==> src/rtl/risc_cpu_top.sv <==
// rtl/risc_cpu_top.sv - single-cycle 16-bit RISC core with ROM, register file, ALU and data RAM
// Helper modules (ALU, register file, data RAM) precede the top level.

module risc_alu (
    input  logic [3:0]  op,
    input  logic [15:0] a,
    input  logic [15:0] b,
    output logic [15:0] y,
    output logic        c,
    output logic        v
);
    logic [16:0] sum;
    logic [15:0] diff;

    always_comb begin
        sum  = {1'b0, a} + {1'b0, b};
        diff = a - b;
        y    = 16'h0000;
        c    = 1'b0;
        v    = 1'b0;
        case (op)
            4'h1: begin
                y = sum[15:0];
                c = sum[16];
                v = (a[15] == b[15]) && (sum[15] != a[15]);
            end
            4'h2: begin
                y = diff;
                c = (a < b);
                v = (a[15] != b[15]) && (diff[15] != a[15]);
            end
            4'h3: y = a & b;
            4'h4: y = a | b;
            4'h5: y = a ^ b;
            4'h6: begin
                y = {a[14:0], 1'b0};
                c = a[15];
            end
            4'h7: begin
                y = {1'b0, a[15:1]};
                c = a[0];
            end
            default: y = 16'h0000;
        endcase
    end
endmodule

module risc_reg_file (
    input  logic        clk,
    input  logic        reset,
    input  logic        we,
    input  logic [2:0]  waddr,
    input  logic [15:0] wdata,
    input  logic [2:0]  raddr_a,
    input  logic [2:0]  raddr_b,
    input  logic [2:0]  raddr_c,
    output logic [15:0] rdata_a,
    output logic [15:0] rdata_b,
    output logic [15:0] rdata_c
);
    logic [15:0] registers [0:7];

    always_ff @(posedge clk or negedge reset) begin
        if (!reset) begin
            for (int i = 0; i < 8; i++) registers[i] <= 16'h0000;
        end else if (we && (waddr != 3'd0)) begin
            registers[waddr] <= wdata;
        end
    end

    // R0 is hardwired to zero on every read port
    assign rdata_a = (raddr_a == 3'd0) ? 16'h0000 : registers[raddr_a];
    assign rdata_b = (raddr_b == 3'd0) ? 16'h0000 : registers[raddr_b];
    assign rdata_c = (raddr_c == 3'd0) ? 16'h0000 : registers[raddr_c];
endmodule

module risc_data_mem (
    input  logic        clk,
    input  logic        reset,
    input  logic        we,
    input  logic [7:0]  addr,
    input  logic [15:0] wdata,
    output logic [15:0] rdata
);
    logic [15:0] data_memory [0:255];

    always_ff @(posedge clk or negedge reset) begin
        if (!reset) begin
            for (int i = 0; i < 256; i++) data_memory[i] <= 16'h0000;
        end else if (we) begin
            data_memory[addr] <= wdata;
        end
    end

    assign rdata = data_memory[addr];
endmodule

module risc_cpu_top (
    input  logic        clk,
    input  logic        reset,
    output logic [15:0] pc_out,
    output logic [15:0] instruction_out,
    output logic [15:0] alu_result_out,
    output logic        zero_flag_out,
    output logic        carry_flag_out,
    output logic        overflow_flag_out
);
    typedef enum logic [3:0] {
        OP_NOP = 4'h0, OP_ADD = 4'h1, OP_SUB = 4'h2, OP_AND = 4'h3,
        OP_OR  = 4'h4, OP_XOR = 4'h5, OP_SHL = 4'h6, OP_SHR = 4'h7,
        OP_LDI = 4'h8, OP_LD  = 4'h9, OP_ST  = 4'hA, OP_BZ  = 4'hB,
        OP_JMP = 4'hC, OP_HALT = 4'hF
    } opcode_t;

    logic [15:0] pc;
    logic [15:0] instr;
    logic        z_flag, c_flag, v_flag;

    function automatic logic [15:0] rom_word(input logic [7:0] idx);
        case (idx)
            8'd0:    rom_word = 16'h8210;
            8'd1:    rom_word = 16'h8420;
            8'd2:    rom_word = 16'h1650;
            8'd3:    rom_word = 16'hA600;
            8'd4:    rom_word = 16'h9800;
            8'd5:    rom_word = 16'hF000;
            default: rom_word = 16'h0000;
        endcase
    endfunction

    assign instr = rom_word(pc[7:0]);

    logic [3:0]  opcode;
    logic [2:0]  rd, rs1, rs2;
    logic [15:0] imm9_zext, eff_addr, br_target, jmp_target;

    assign opcode     = instr[15:12];
    assign rd         = instr[11:9];
    assign rs1        = instr[8:6];
    assign rs2        = instr[5:3];
    assign imm9_zext  = {7'd0, instr[8:0]};
    assign eff_addr   = {8'h10, instr[7:0]};
    assign br_target  = pc + 16'd1 + {{4{instr[11]}}, instr[11:0]};
    assign jmp_target = {4'd0, instr[11:0]};

    logic [15:0] rs1_data, rs2_data, rd_data, mem_rdata;
    logic [15:0] alu_y;
    logic        alu_c, alu_v;

    logic        reg_we, mem_we, flag_we;
    logic [15:0] reg_wdata, result, next_pc;

    risc_reg_file reg_file (
        .clk     (clk),
        .reset   (reset),
        .we      (reg_we),
        .waddr   (rd),
        .wdata   (reg_wdata),
        .raddr_a (rs1),
        .raddr_b (rs2),
        .raddr_c (rd),
        .rdata_a (rs1_data),
        .rdata_b (rs2_data),
        .rdata_c (rd_data)
    );

    risc_alu alu (
        .op (opcode),
        .a  (rs1_data),
        .b  (rs2_data),
        .y  (alu_y),
        .c  (alu_c),
        .v  (alu_v)
    );

    risc_data_mem mem_if (
        .clk   (clk),
        .reset (reset),
        .we    (mem_we),
        .addr  (eff_addr[7:0]),
        .wdata (rd_data),
        .rdata (mem_rdata)
    );

    always_comb begin
        reg_we    = 1'b0;
        mem_we    = 1'b0;
        flag_we   = 1'b0;
        reg_wdata = 16'h0000;
        result    = 16'h0000;
        next_pc   = pc + 16'd1;
        case (opcode)
            OP_ADD, OP_SUB, OP_AND, OP_OR, OP_XOR, OP_SHL, OP_SHR: begin
                result    = alu_y;
                reg_we    = 1'b1;
                reg_wdata = alu_y;
                flag_we   = 1'b1;
            end
            OP_LDI: begin
                result    = imm9_zext;
                reg_we    = 1'b1;
                reg_wdata = imm9_zext;
            end
            OP_LD: begin
                result    = eff_addr;
                reg_we    = 1'b1;
                reg_wdata = mem_rdata;
            end
            OP_ST: begin
                result = eff_addr;
                mem_we = 1'b1;
            end
            OP_BZ: begin
                result = br_target;
                if (z_flag) next_pc = br_target;
            end
            OP_JMP: begin
                result  = jmp_target;
                next_pc = jmp_target;
            end
            OP_HALT: next_pc = pc;
            default: result = 16'h0000;
        endcase
    end

    always_ff @(posedge clk or negedge reset) begin
        if (!reset) begin
            pc     <= 16'h0000;
            z_flag <= 1'b0;
            c_flag <= 1'b0;
            v_flag <= 1'b0;
        end else begin
            pc <= next_pc;
            if (flag_we) begin
                z_flag <= (alu_y == 16'h0000);
                c_flag <= alu_c;
                v_flag <= alu_v;
            end
        end
    end

    assign pc_out            = pc;
    assign instruction_out   = instr;
    assign alu_result_out    = result;
    assign zero_flag_out     = z_flag;
    assign carry_flag_out    = c_flag;
    assign overflow_flag_out = v_flag;
endmodule

==> config.mk <==
export PLATFORM = ihp-sg13g2
export DESIGN_NAME = risc_cpu_top
export DESIGN_NICKNAME = d
export VERILOG_FILES = /design/src/rtl/risc_cpu_top.sv
export SDC_FILE = /design/constraint.sdc
export NUM_CORES = 1
export LEC_CHECK = 0
export BUFFER_PORTS_ARGS = -buffer_cell sg13g2_buf_2
export CORE_ASPECT_RATIO = 0.75
export CORE_MARGIN = 20
export CORE_UTILIZATION = 55
export DETAILED_ROUTE_END_ITERATION = 10
export MAX_ROUTING_LAYER = Metal4
export PLACE_DENSITY = 0.89
export REMOVE_ABC_BUFFERS = 1
export SYNTH_ARGS = -nofsm -noshare
export SYNTH_HDL_FRONTEND = slang
export SYNTH_SLANG_ARGS = --single-unit
export TNS_END_PERCENT = 5
==> constraint.sdc <==
create_clock -name clk -period 5.5 [get_ports clk]
set_clock_uncertainty 0.2 [all_clocks]
set_input_delay 1.1 -clock clk [delete_from_list [all_inputs] [get_ports clk]]
set_output_delay 1.1 -clock clk [all_outputs]
set_load 0.05 [all_outputs]
# Word level (Yosys, flattened, before mapping)
# Cells that the tools add are included.
# word_totals
out_inout_bits	51
regBits	4243
inputBits	2
wordCells	354
# op_classes
n_reduce_logical	14
n_bitwise	7
n_eq_ne	22
order_cmp	7
mux	32
n_addsub	4
# ops
cell	n
$bwmux 4096	1
$mux 16	14
$bmux 16 s3	3
$bmux 16 s8	1
$bwmux 128	1
$demux 16 s8	1
$pmux 16 s7	1
$pmux 16 s3	2
$pmux 16 s6	1
$pmux 16 s5	1
$demux 16 s3	1
$eq 4x4->1 const B	6
$add 16x16->17	1
$add 16x1->16 const B	1
$add 16x16->16	1
$and 16x16->16	1
$eq 4x3->1 const B	4
$eq 8x2->1 const B	2
$eq 8x3->1 const B	2
$logic_not 16->1	1
$lt 16x16->1	1
$or 16x16->16	1
$sub 16x16->16	1
$xor 16x16->16	1
other kinds (21)	36

# Logic depth before layout (Yosys ltp)
# Gate-level depths: netlist of the first run.
# depth
word_depth	11
depth_mapped	16
depth_no_buf	13

# Hierarchy
# From an unflattened synthesis of the first run, not the netlist that was laid out.
# unflattened
cells_unflattened	13082
area_unflattened_um2	372727.6
# modules_own_cells
mod	area_per_inst_um2	seq_area_each_um2	instances	cells_each
risc_data_mem	353006.1	200658.1	1	11836
risc_reg_file	12871.4	5486.7	1	668
risc_alu	4633.0	0.0	1	441
risc_cpu_top	2217.2	930.8	1	137

# Worst setup path before layout of the first run
# No wires, ideal clock.
# synth_timing
kind	flip-flop to output port
start	register pc[4], in the netlist pc_out[4]
end	output alu_result_out[13]
slack_ns	2.021
arrival_ns	2.179
stages_incl_launch_ff	15
required_ns	4.200
n_path_buf	3
cell_sequence	dfrbpq_1 > or4_1 > buf_4 > or2_1 > buf_2 > or2_1 > buf_2 > inv_2 > o21ai_1 > a21oi_1 > nand4_1 > a221oi_1 > a21oi_1 > xnor2_1 > nor2_1
# synth_between
elab_chain_len	10
word_cells_on_any_way	42
classes_between	add/sub: 4; eq/ne: 17; mux: 11; bitwise: 5; reduce/logical: 5
# synth_rtl
element	line_no	text
start: declaration	115	logic [15:0] pc;
start signal: assignment	233	pc <= next_pc;
$eq 8x3->1, or another cell as far along	120	case (idx)
$pmux 16 s6	120	
$not 3->4, on equally long branches	72, 73	
$bmux 16 s3, on equally long branches	72, 73	
$mux 16, on equally long branches (3 in a row)	72, 73	
$sub 16x16->16, or another cell as far along	17	diff = a - b;
$pmux 16 s7	21	case (op)
$pmux 16 s5 (*)	192	case (opcode)
end: declaration	103	output logic [15:0] alu_result_out,
# Mark *: on every way between the ends. The rest lies on a longest branch, timed or not. The select of a mux whose other input is x is not followed.

# Worst setup path in the final report of the first run
# layout_timing
start	register pc[0], in the netlist pc_out[0]
end	output alu_result_out[15]
# The elaborated chain is that of the path after synthesis.

==> impl_metrics.ini, run 1 <==
[outcome]
status = finished with violations
violations = max-fanout violations

[yosys]
ys_seq_area_frac = 0.463
synth_ff_type = dfrbpq_1
synth_cells = 667
synth_cell_type_count = 38
synthesis.area_um2 = 10500
avgSynthCellArea_um2 = 15.7
synth_seq_cells = 99
yosysWarnings = 1

[setup_path]
worstPathMaxFanout = 8
startpoint_type = flip-flop
crit_type = reg2out
worstPathRequired_ns = 4.20
critical_path_arrival_ns = 3.07
worst_setup_path_end_kind = output pin

[detailed_routing]
num_vias = 5160
first_pass_iters = 4
drt-metal2-wl_mm = 10.2
first_iter_violations = 502
drc = 0
wl_metal3_mm = 10.6
drt-total-wl_mm = 22.1
wl_metal4_mm = 1.33
vias_per_cell = 6.83
top_layer = Metal4
wl_per_cell_um = 29.3
ant_nets = 0

[floorplanning]
ios = 53
die_width_um = 199
nWellTaps = 0
initial_utilization = 0.581
die_h_um = 159
die_area_um2 = 31800
rows = 30
core_um2 = 18000

[power_and_ir_drop]
seqPwrFrac = 0.585
power_leakage_nw = 464
p_int_w = 0.00141
switchingPower_w = 0.000237
p_sw_frac = 0.144
pwr-share-comb = 0.010
p_per_area_nw_per_um2 = 140
pwr-share-clk = 0.405
ir_worst_vdd_mv = 4.64

[sta]
drv_fanout = 1
fin_crit_ns = 4.37
min_period_over_period = 0.794
finalSetupTns_ns = 0
fmax_mhz = 229
worst_pin_slew_ns = 0.572
setup_ws_ns = 1.13
report.final.setup_viol = 0
rsz0062_at_grt = false
hold_viol = 0
final_max_slew_viol_count = 0
slew-limit-headroom = 0.772

[grt]
grt_max_degree = 17
antenna_found_initial = 0
gr-total-overflow = 0
grt_pass1_wl_mm = 34.4
grt_usage = 0.130
grt_pass1_vias = 5148

[clock_network]
cts-root-buf = buf_8
cts_max_path_buffers = 2
cts_buffers = 17
path_clk_slew_ns = 0.03
clock_sinks = 99
clock_latency_ns = 0.31
cts_setup_buffers = 0
cts_tree = done
post_cts_resized = 0
postCtsHoldBufs = 0
cts.htree.levels = 4

[placed_design]
dpl.hpwl_mm = 17.3
port_buffers = 46
place_ws_ns = 1.55
gpl.final_weighted_congestion = 0.696

[finish]
num-fill-cells = 893
diodes = 0
layout-drive-gt1-share = 0.0966
finalNetCount = 747
syn2layout_area_growth_pct = 11.9

[flow_run]
drv_cap = 0

[min_path]
hold_class = reg2reg
-- final timing paths --
path	start	endpoint	slack, ns	cells past startpoint
worst max-delay path	pc_out[0]	alu_result_out[15]	1.13	14
worst min-delay path	reg_file.registers[87]	reg_file.registers[87]	0.08	1
worst max register to register	pc_out[0]	zero_flag_out	2.41	15
worst min register to register	reg_file.registers[87]	reg_file.registers[87]	0.08	1
max in group asynchronous	reset	reg_file.registers[91]	3.34	5
min in group asynchronous	reset	reg_file.registers[85]	0.82	1
-- Yosys cell counts, drive strengths merged (10+ instances only) --
| master | n | area share |
|---|---|---|
| nand3b | 12 | 0.015 |
| a21oi | 54 | 0.047 |
| o21ai | 51 | 0.044 |
| xor2 | 11 | 0.015 |
| nor2 | 57 | 0.040 |
| dfrbpq | 99 | 0.46 |
| mux2 | 21 | 0.036 |
| buf | 57 | 0.048 |
| and2 | 30 | 0.026 |
| nor3 | 17 | 0.016 |
| a22oi | 11 | 0.011 |
| nand4 | 10 | 0.010 |
| nand2b | 19 | 0.016 |
| nand2 | 50 | 0.035 |
| or2 | 13 | 0.011 |
| inv | 23 | 0.012 |
| nand3 | 24 | 0.021 |
| nor2b | 23 | 0.020 |
| xnor2 | 27 | 0.037 |
| a21o | 23 | 0.028 |
-- stage by stage --
stage	total power [W]	instances	hold slack, ns	cell area, µm²	util
2_1_floorplan	0.000977	615	0.0523	10000	-
3_3_place_gp	0.000987	726	0.0673	10900	0.605
3_5_place_dp	0.000988	726	0.0734	10900	0.605
4_1_cts	0.00165	756	0.0832	11700	0.650
5_1_grt	0.00168	756	0.0663	11700	0.650
6_report	0.00165	756	0.0770	11700	0.650
-- worst max-delay path, cell delays in order, from the launching register on --
cell and delay [ns]:
dfrbpq_1 0.23, buf_1 0.17, buf_1 0.18, buf_1 0.19, nand2b_1 0.12, o21ai_1 0.09
o21ai_1 0.16, a21oi_1 0.14, a221oi_1 0.38, o21ai_1 0.20, a221oi_1 0.39, nand4_1 0.19
nand3b_1 0.08, and2_1 0.10, buf_2 0.15
-- cell type report --
cell class	count	area, µm²	share of cell area
clock inverters	13	70.8	0.00604
inverters	23	127	0.0108
tie cells	6	43.5	0.00372
multi-input cells	487	4980	0.425
repair buffers	111	889	0.0759
clock buffers	17	749	0.0640
flip-flops and latches	99	4850	0.414
-- sequential cells by signal (all words and copies together), names as in the netlist --
register	cells
carry_flag_out	1
mem_if.data_memory	16
overflow_flag_out	1
pc_out	16
reg_file.registers	64
zero_flag_out	1
-- cell usage in the layout, fill, tap and decap left out, types with 4 or more instances in the layout --
cell      Yosys  routed
buf_16        0      16
or3_1         4       4
and2_1       30      30
nor4_1        4       4
nand2_1      49      49
nand2b_1     19      19
nor2_1       56      56
tielo         1       6
nand3_1      24      24
inv_1        22      35
nand4_1      10      10
buf_2        11      46
nand3b_1     12      12
o21ai_1      51      51
mux2_1       21      21
a21oi_1      53      53
or2_1        12      12
a22oi_1      11      11
buf_1        38      65
dfrbpq_1     99      99
nor3_1       15      15
a221oi_1      8       8
nor2b_1      22      22
or4_1         6       6
and3_1        8       8
a21o_1       23      23
xnor2_1      27      27
xor2_1       11      11
-- kinds of logic after synthesis --
kind of cell,Yosys count,synth area share
AND/OR/NAND/NOR,281,0.245
multiplexers,21,0.0364
buffers and inverters,80,0.0600
flip-flops,99,0.463
XOR/XNOR,38,0.0527
other,1,0.000693
AO/OA/AOI/OAI,147,0.142
-- metal layers --
layer | up-vias | global-route usage
Metal5 | - | -
Metal4 | 0 | 0.00111
Metal3 | 274 | 0.163
Metal2 | 2373 | 0.216
Metal1 | 2513 | -
-- power by group through the flow --
stage	logic [W]	registers [W]	clock network (W)
floorplan	0.00000399	0.000973	0
global placement	0.0000153	0.000972	0
detailed placement	0.0000158	0.000972	0
CTS	0.0000160	0.000963	0.000676
global route	0.0000175	0.000962	0.000700
finish	0.0000162	0.000963	0.000666
(Power assumes the default switching activity.)
==> run 2: changes to the inputs <==
ABC_AREA = 1   (was unset)
CORE_UTILIZATION = 51   (was 55)
PLACE_DENSITY = 0.85   (was 0.89)
clock period = 4.6 ns   (was 5.5 ns; I/O delays follow)
==> run 2 against run 1 <==
  * The run still ends with max-fanout violations unresolved
  * Hold slack about the same
  * Wire length down 4.9%
  * Sequential share of layout area up 1.8 points
  * Global-route usage down 0.60 points
  * Critical path type unchanged
  * Die area up 1.6%
  * Clock power up 19%
  * Sequential cell count unchanged
==> impl_metrics.ini, run 2 <==
[yosys]
synth_top_area_cell = dfrbpq_1
synthesis.area_um2 = 9910
avgSynthCellArea_um2 = 15.0
synth_ff_type = dfrbpq_1
synthTopCellsByCount = 99 x dfrbpq_1, 87 x inv_1, 67 x nand2_1
synth_seq_cells = 99
yosysWarnings = 1
synth_cells = 659
synth_top_area_frac = 0.490
synth_area_leaders = dfrbpq_1 49%, nand2_1 4.9%, inv_1 4.8%
ys_seq_area_frac = 0.490
yosys.cell_count.top_type = dfrbpq_1
synth_cell_type_count = 31

[sta]
final_max_slew_viol_count = 0
rsz0062_at_grt = false
slew-limit-headroom = 0.809
finalSetupTns_ns = 0
min_period_over_period = 0.934
drv_fanout = 1
fmax_mhz = 233
hold_viol = 0
fin_crit_ns = 4.30
report.final.setup_viol = 0
worst_pin_slew_ns = 0.478

[floorplanning]
initial_utilization = 0.527
die_width_um = 201
nWellTaps = 0
rows = 31
die_h_um = 161
die_area_um2 = 32300
core_um2 = 18800
ios = 53

[grt]
gr-total-overflow = 0
grt_usage = 0.124
antenna_found_initial = 0
grt_pass1_vias = 4906
grt_pass1_wl_mm = 33.2
grt_max_degree = 17

[finish]
diodes = 0
instances_no_fill = 756
final_util = 0.598
stdcell_area_um2 = 11200
finalNetCount = 747
largest_reg_flops = 64
layout-drive-gt1-share = 0.161
layout_common_cells = 99 x inv_1, 99 x dfrbpq_1, 67 x nand2_1
syn2layout_area_growth_pct = 13.4
top_register = reg_file.registers

[clock_network]
cts.htree.levels = 4
path_clk_slew_ns = 0.03
clock_sinks = 99
cts_tree = done
cts_max_path_buffers = 2
clock_latency_ns = 0.30
cts_buffers = 17
cts-root-buf = buf_8

[placed_design]
dpl.hpwl_mm = 16.4
postPlaceCellArea_um2 = 10400
port_buffers = 46
dp_cells = 723
gpl.final_weighted_congestion = 0.615

[flow_run]
drv_cap = 0

[power_and_ir_drop]
ir_worst_vdd_mv = 3.30
p_per_area_nw_per_um2 = 175
power_leakage_nw = 546

[setup_path]
crit_type = reg2out
worstPathMaxFanout = 8
worstPathRequired_ns = 3.48
critPathMostFrequentCell = nand2_2
worst_setup_path_end_kind = output pin
critical_path_arrival_ns = 3.18
crit_slowest_cell = dfrbpq_1
max_stage_delay_ns = 0.27
startpoint_type = flip-flop

[min_path]
hold_class = reg2reg

[detailed_routing]
ant_nets = 0
num_vias = 4702
vias_per_cell = 6.22
drt-total-wl_mm = 21.1
first_iter_violations = 263
wl_per_cell_um = 27.9
first_pass_iters = 5
drc = 0

[outcome]
status = finished with violations
violations = max-fanout violations
-- run 2: cell types whose count changed after synthesis, sizes merged, moves of 10 or more --
cell	change
a21o	-20
a21oi	-15
a22oi	+15
and2	-28
buf	-22
inv	+67
nand2	+55
nand2b	-10
nor2	+12
or2	-11
xnor2	-10
-- run 2: report_power, final --
group	internal (W)	switching, W
logic	0.00000213	0.0000167
registers	0.00115	0
clock network	0.000529	0.000265
-- run 2: worst paths after layout --
check	startpoint	to	slack, ns	depth (start not counted)
min in group asynchronous	reset	reg_file.registers[55]	0.64	1
setup reg to reg	pc_out[1]	zero_flag_out	1.37	23
setup / recovery	pc_out[1]	alu_result_out[15]	0.30	25
max in group asynchronous	reset	reg_file.registers[93]	2.55	5
hold reg to reg	reg_file.registers[83]	reg_file.registers[83]	0.08	1
hold / removal	reg_file.registers[83]	reg_file.registers[83]	0.08	1
-- run 2: logic make-up after synthesis --
kind of cell	Yosys count	share of synthesized area
flops	99	0.490
xor+xnor	30	0.0440
simple gates	278	0.249
compound gates	112	0.108
mux	14	0.0256
other cells	1	0.000733
buf+inv	125	0.0830
-- run 2: stage by stage --
step	total power, W	setup WS (ns)	hold slack [ns]
2_1_floorplan	0.00117	-0.0308	0.0545
3_3_place_gp	0.00118	0.718	0.0673
3_5_place_dp	0.00118	0.577	0.0696
4_1_cts	0.00197	0.226	0.0786
5_1_grt	0.00201	0.0259	0.0912
6_report	0.00196	0.305	0.0765
-- run 2: area by class of cell --
type,count,area [µm²]
clock buffers,17,749
tie cells,6,43.5
multi-input cells,434,4230
flip-flops and latches,99,4850
inverters,90,501
clock inverters,13,70.8
fillers,964,7560
repair buffers,97,787
-- run 2: timing repair --
item	in CTS	in global routing
setup buffers	0	3
gates resized for setup	0	1
setup endpoints to repair	0	2
hold buffers	0	0
endpoints found under the hold margin	0	0
-- run 2: layer usage --
| layer | vias up | GRT usage | wire, µm |
|---|---|---|---|
| Metal5 | - | - | 0 |
| Metal4 | 0 | 0.000681 | 792 |
| Metal3 | 161 | 0.158 | 10200 |
| Metal2 | 2170 | 0.204 | 10100 |
| Metal1 | 2371 | - | - |
-- run 2: worst max-delay path, delay by kind of cell (launching register included) --
| kind | cells | cell delay, ns |
|---|---|---|
| buf+inv | 5 | 0.78 |
| simple gates | 18 | 1.51 |
| flops | 1 | 0.27 |
| xor+xnor | 1 | 0.21 |
| compound gates | 1 | 0.10 |
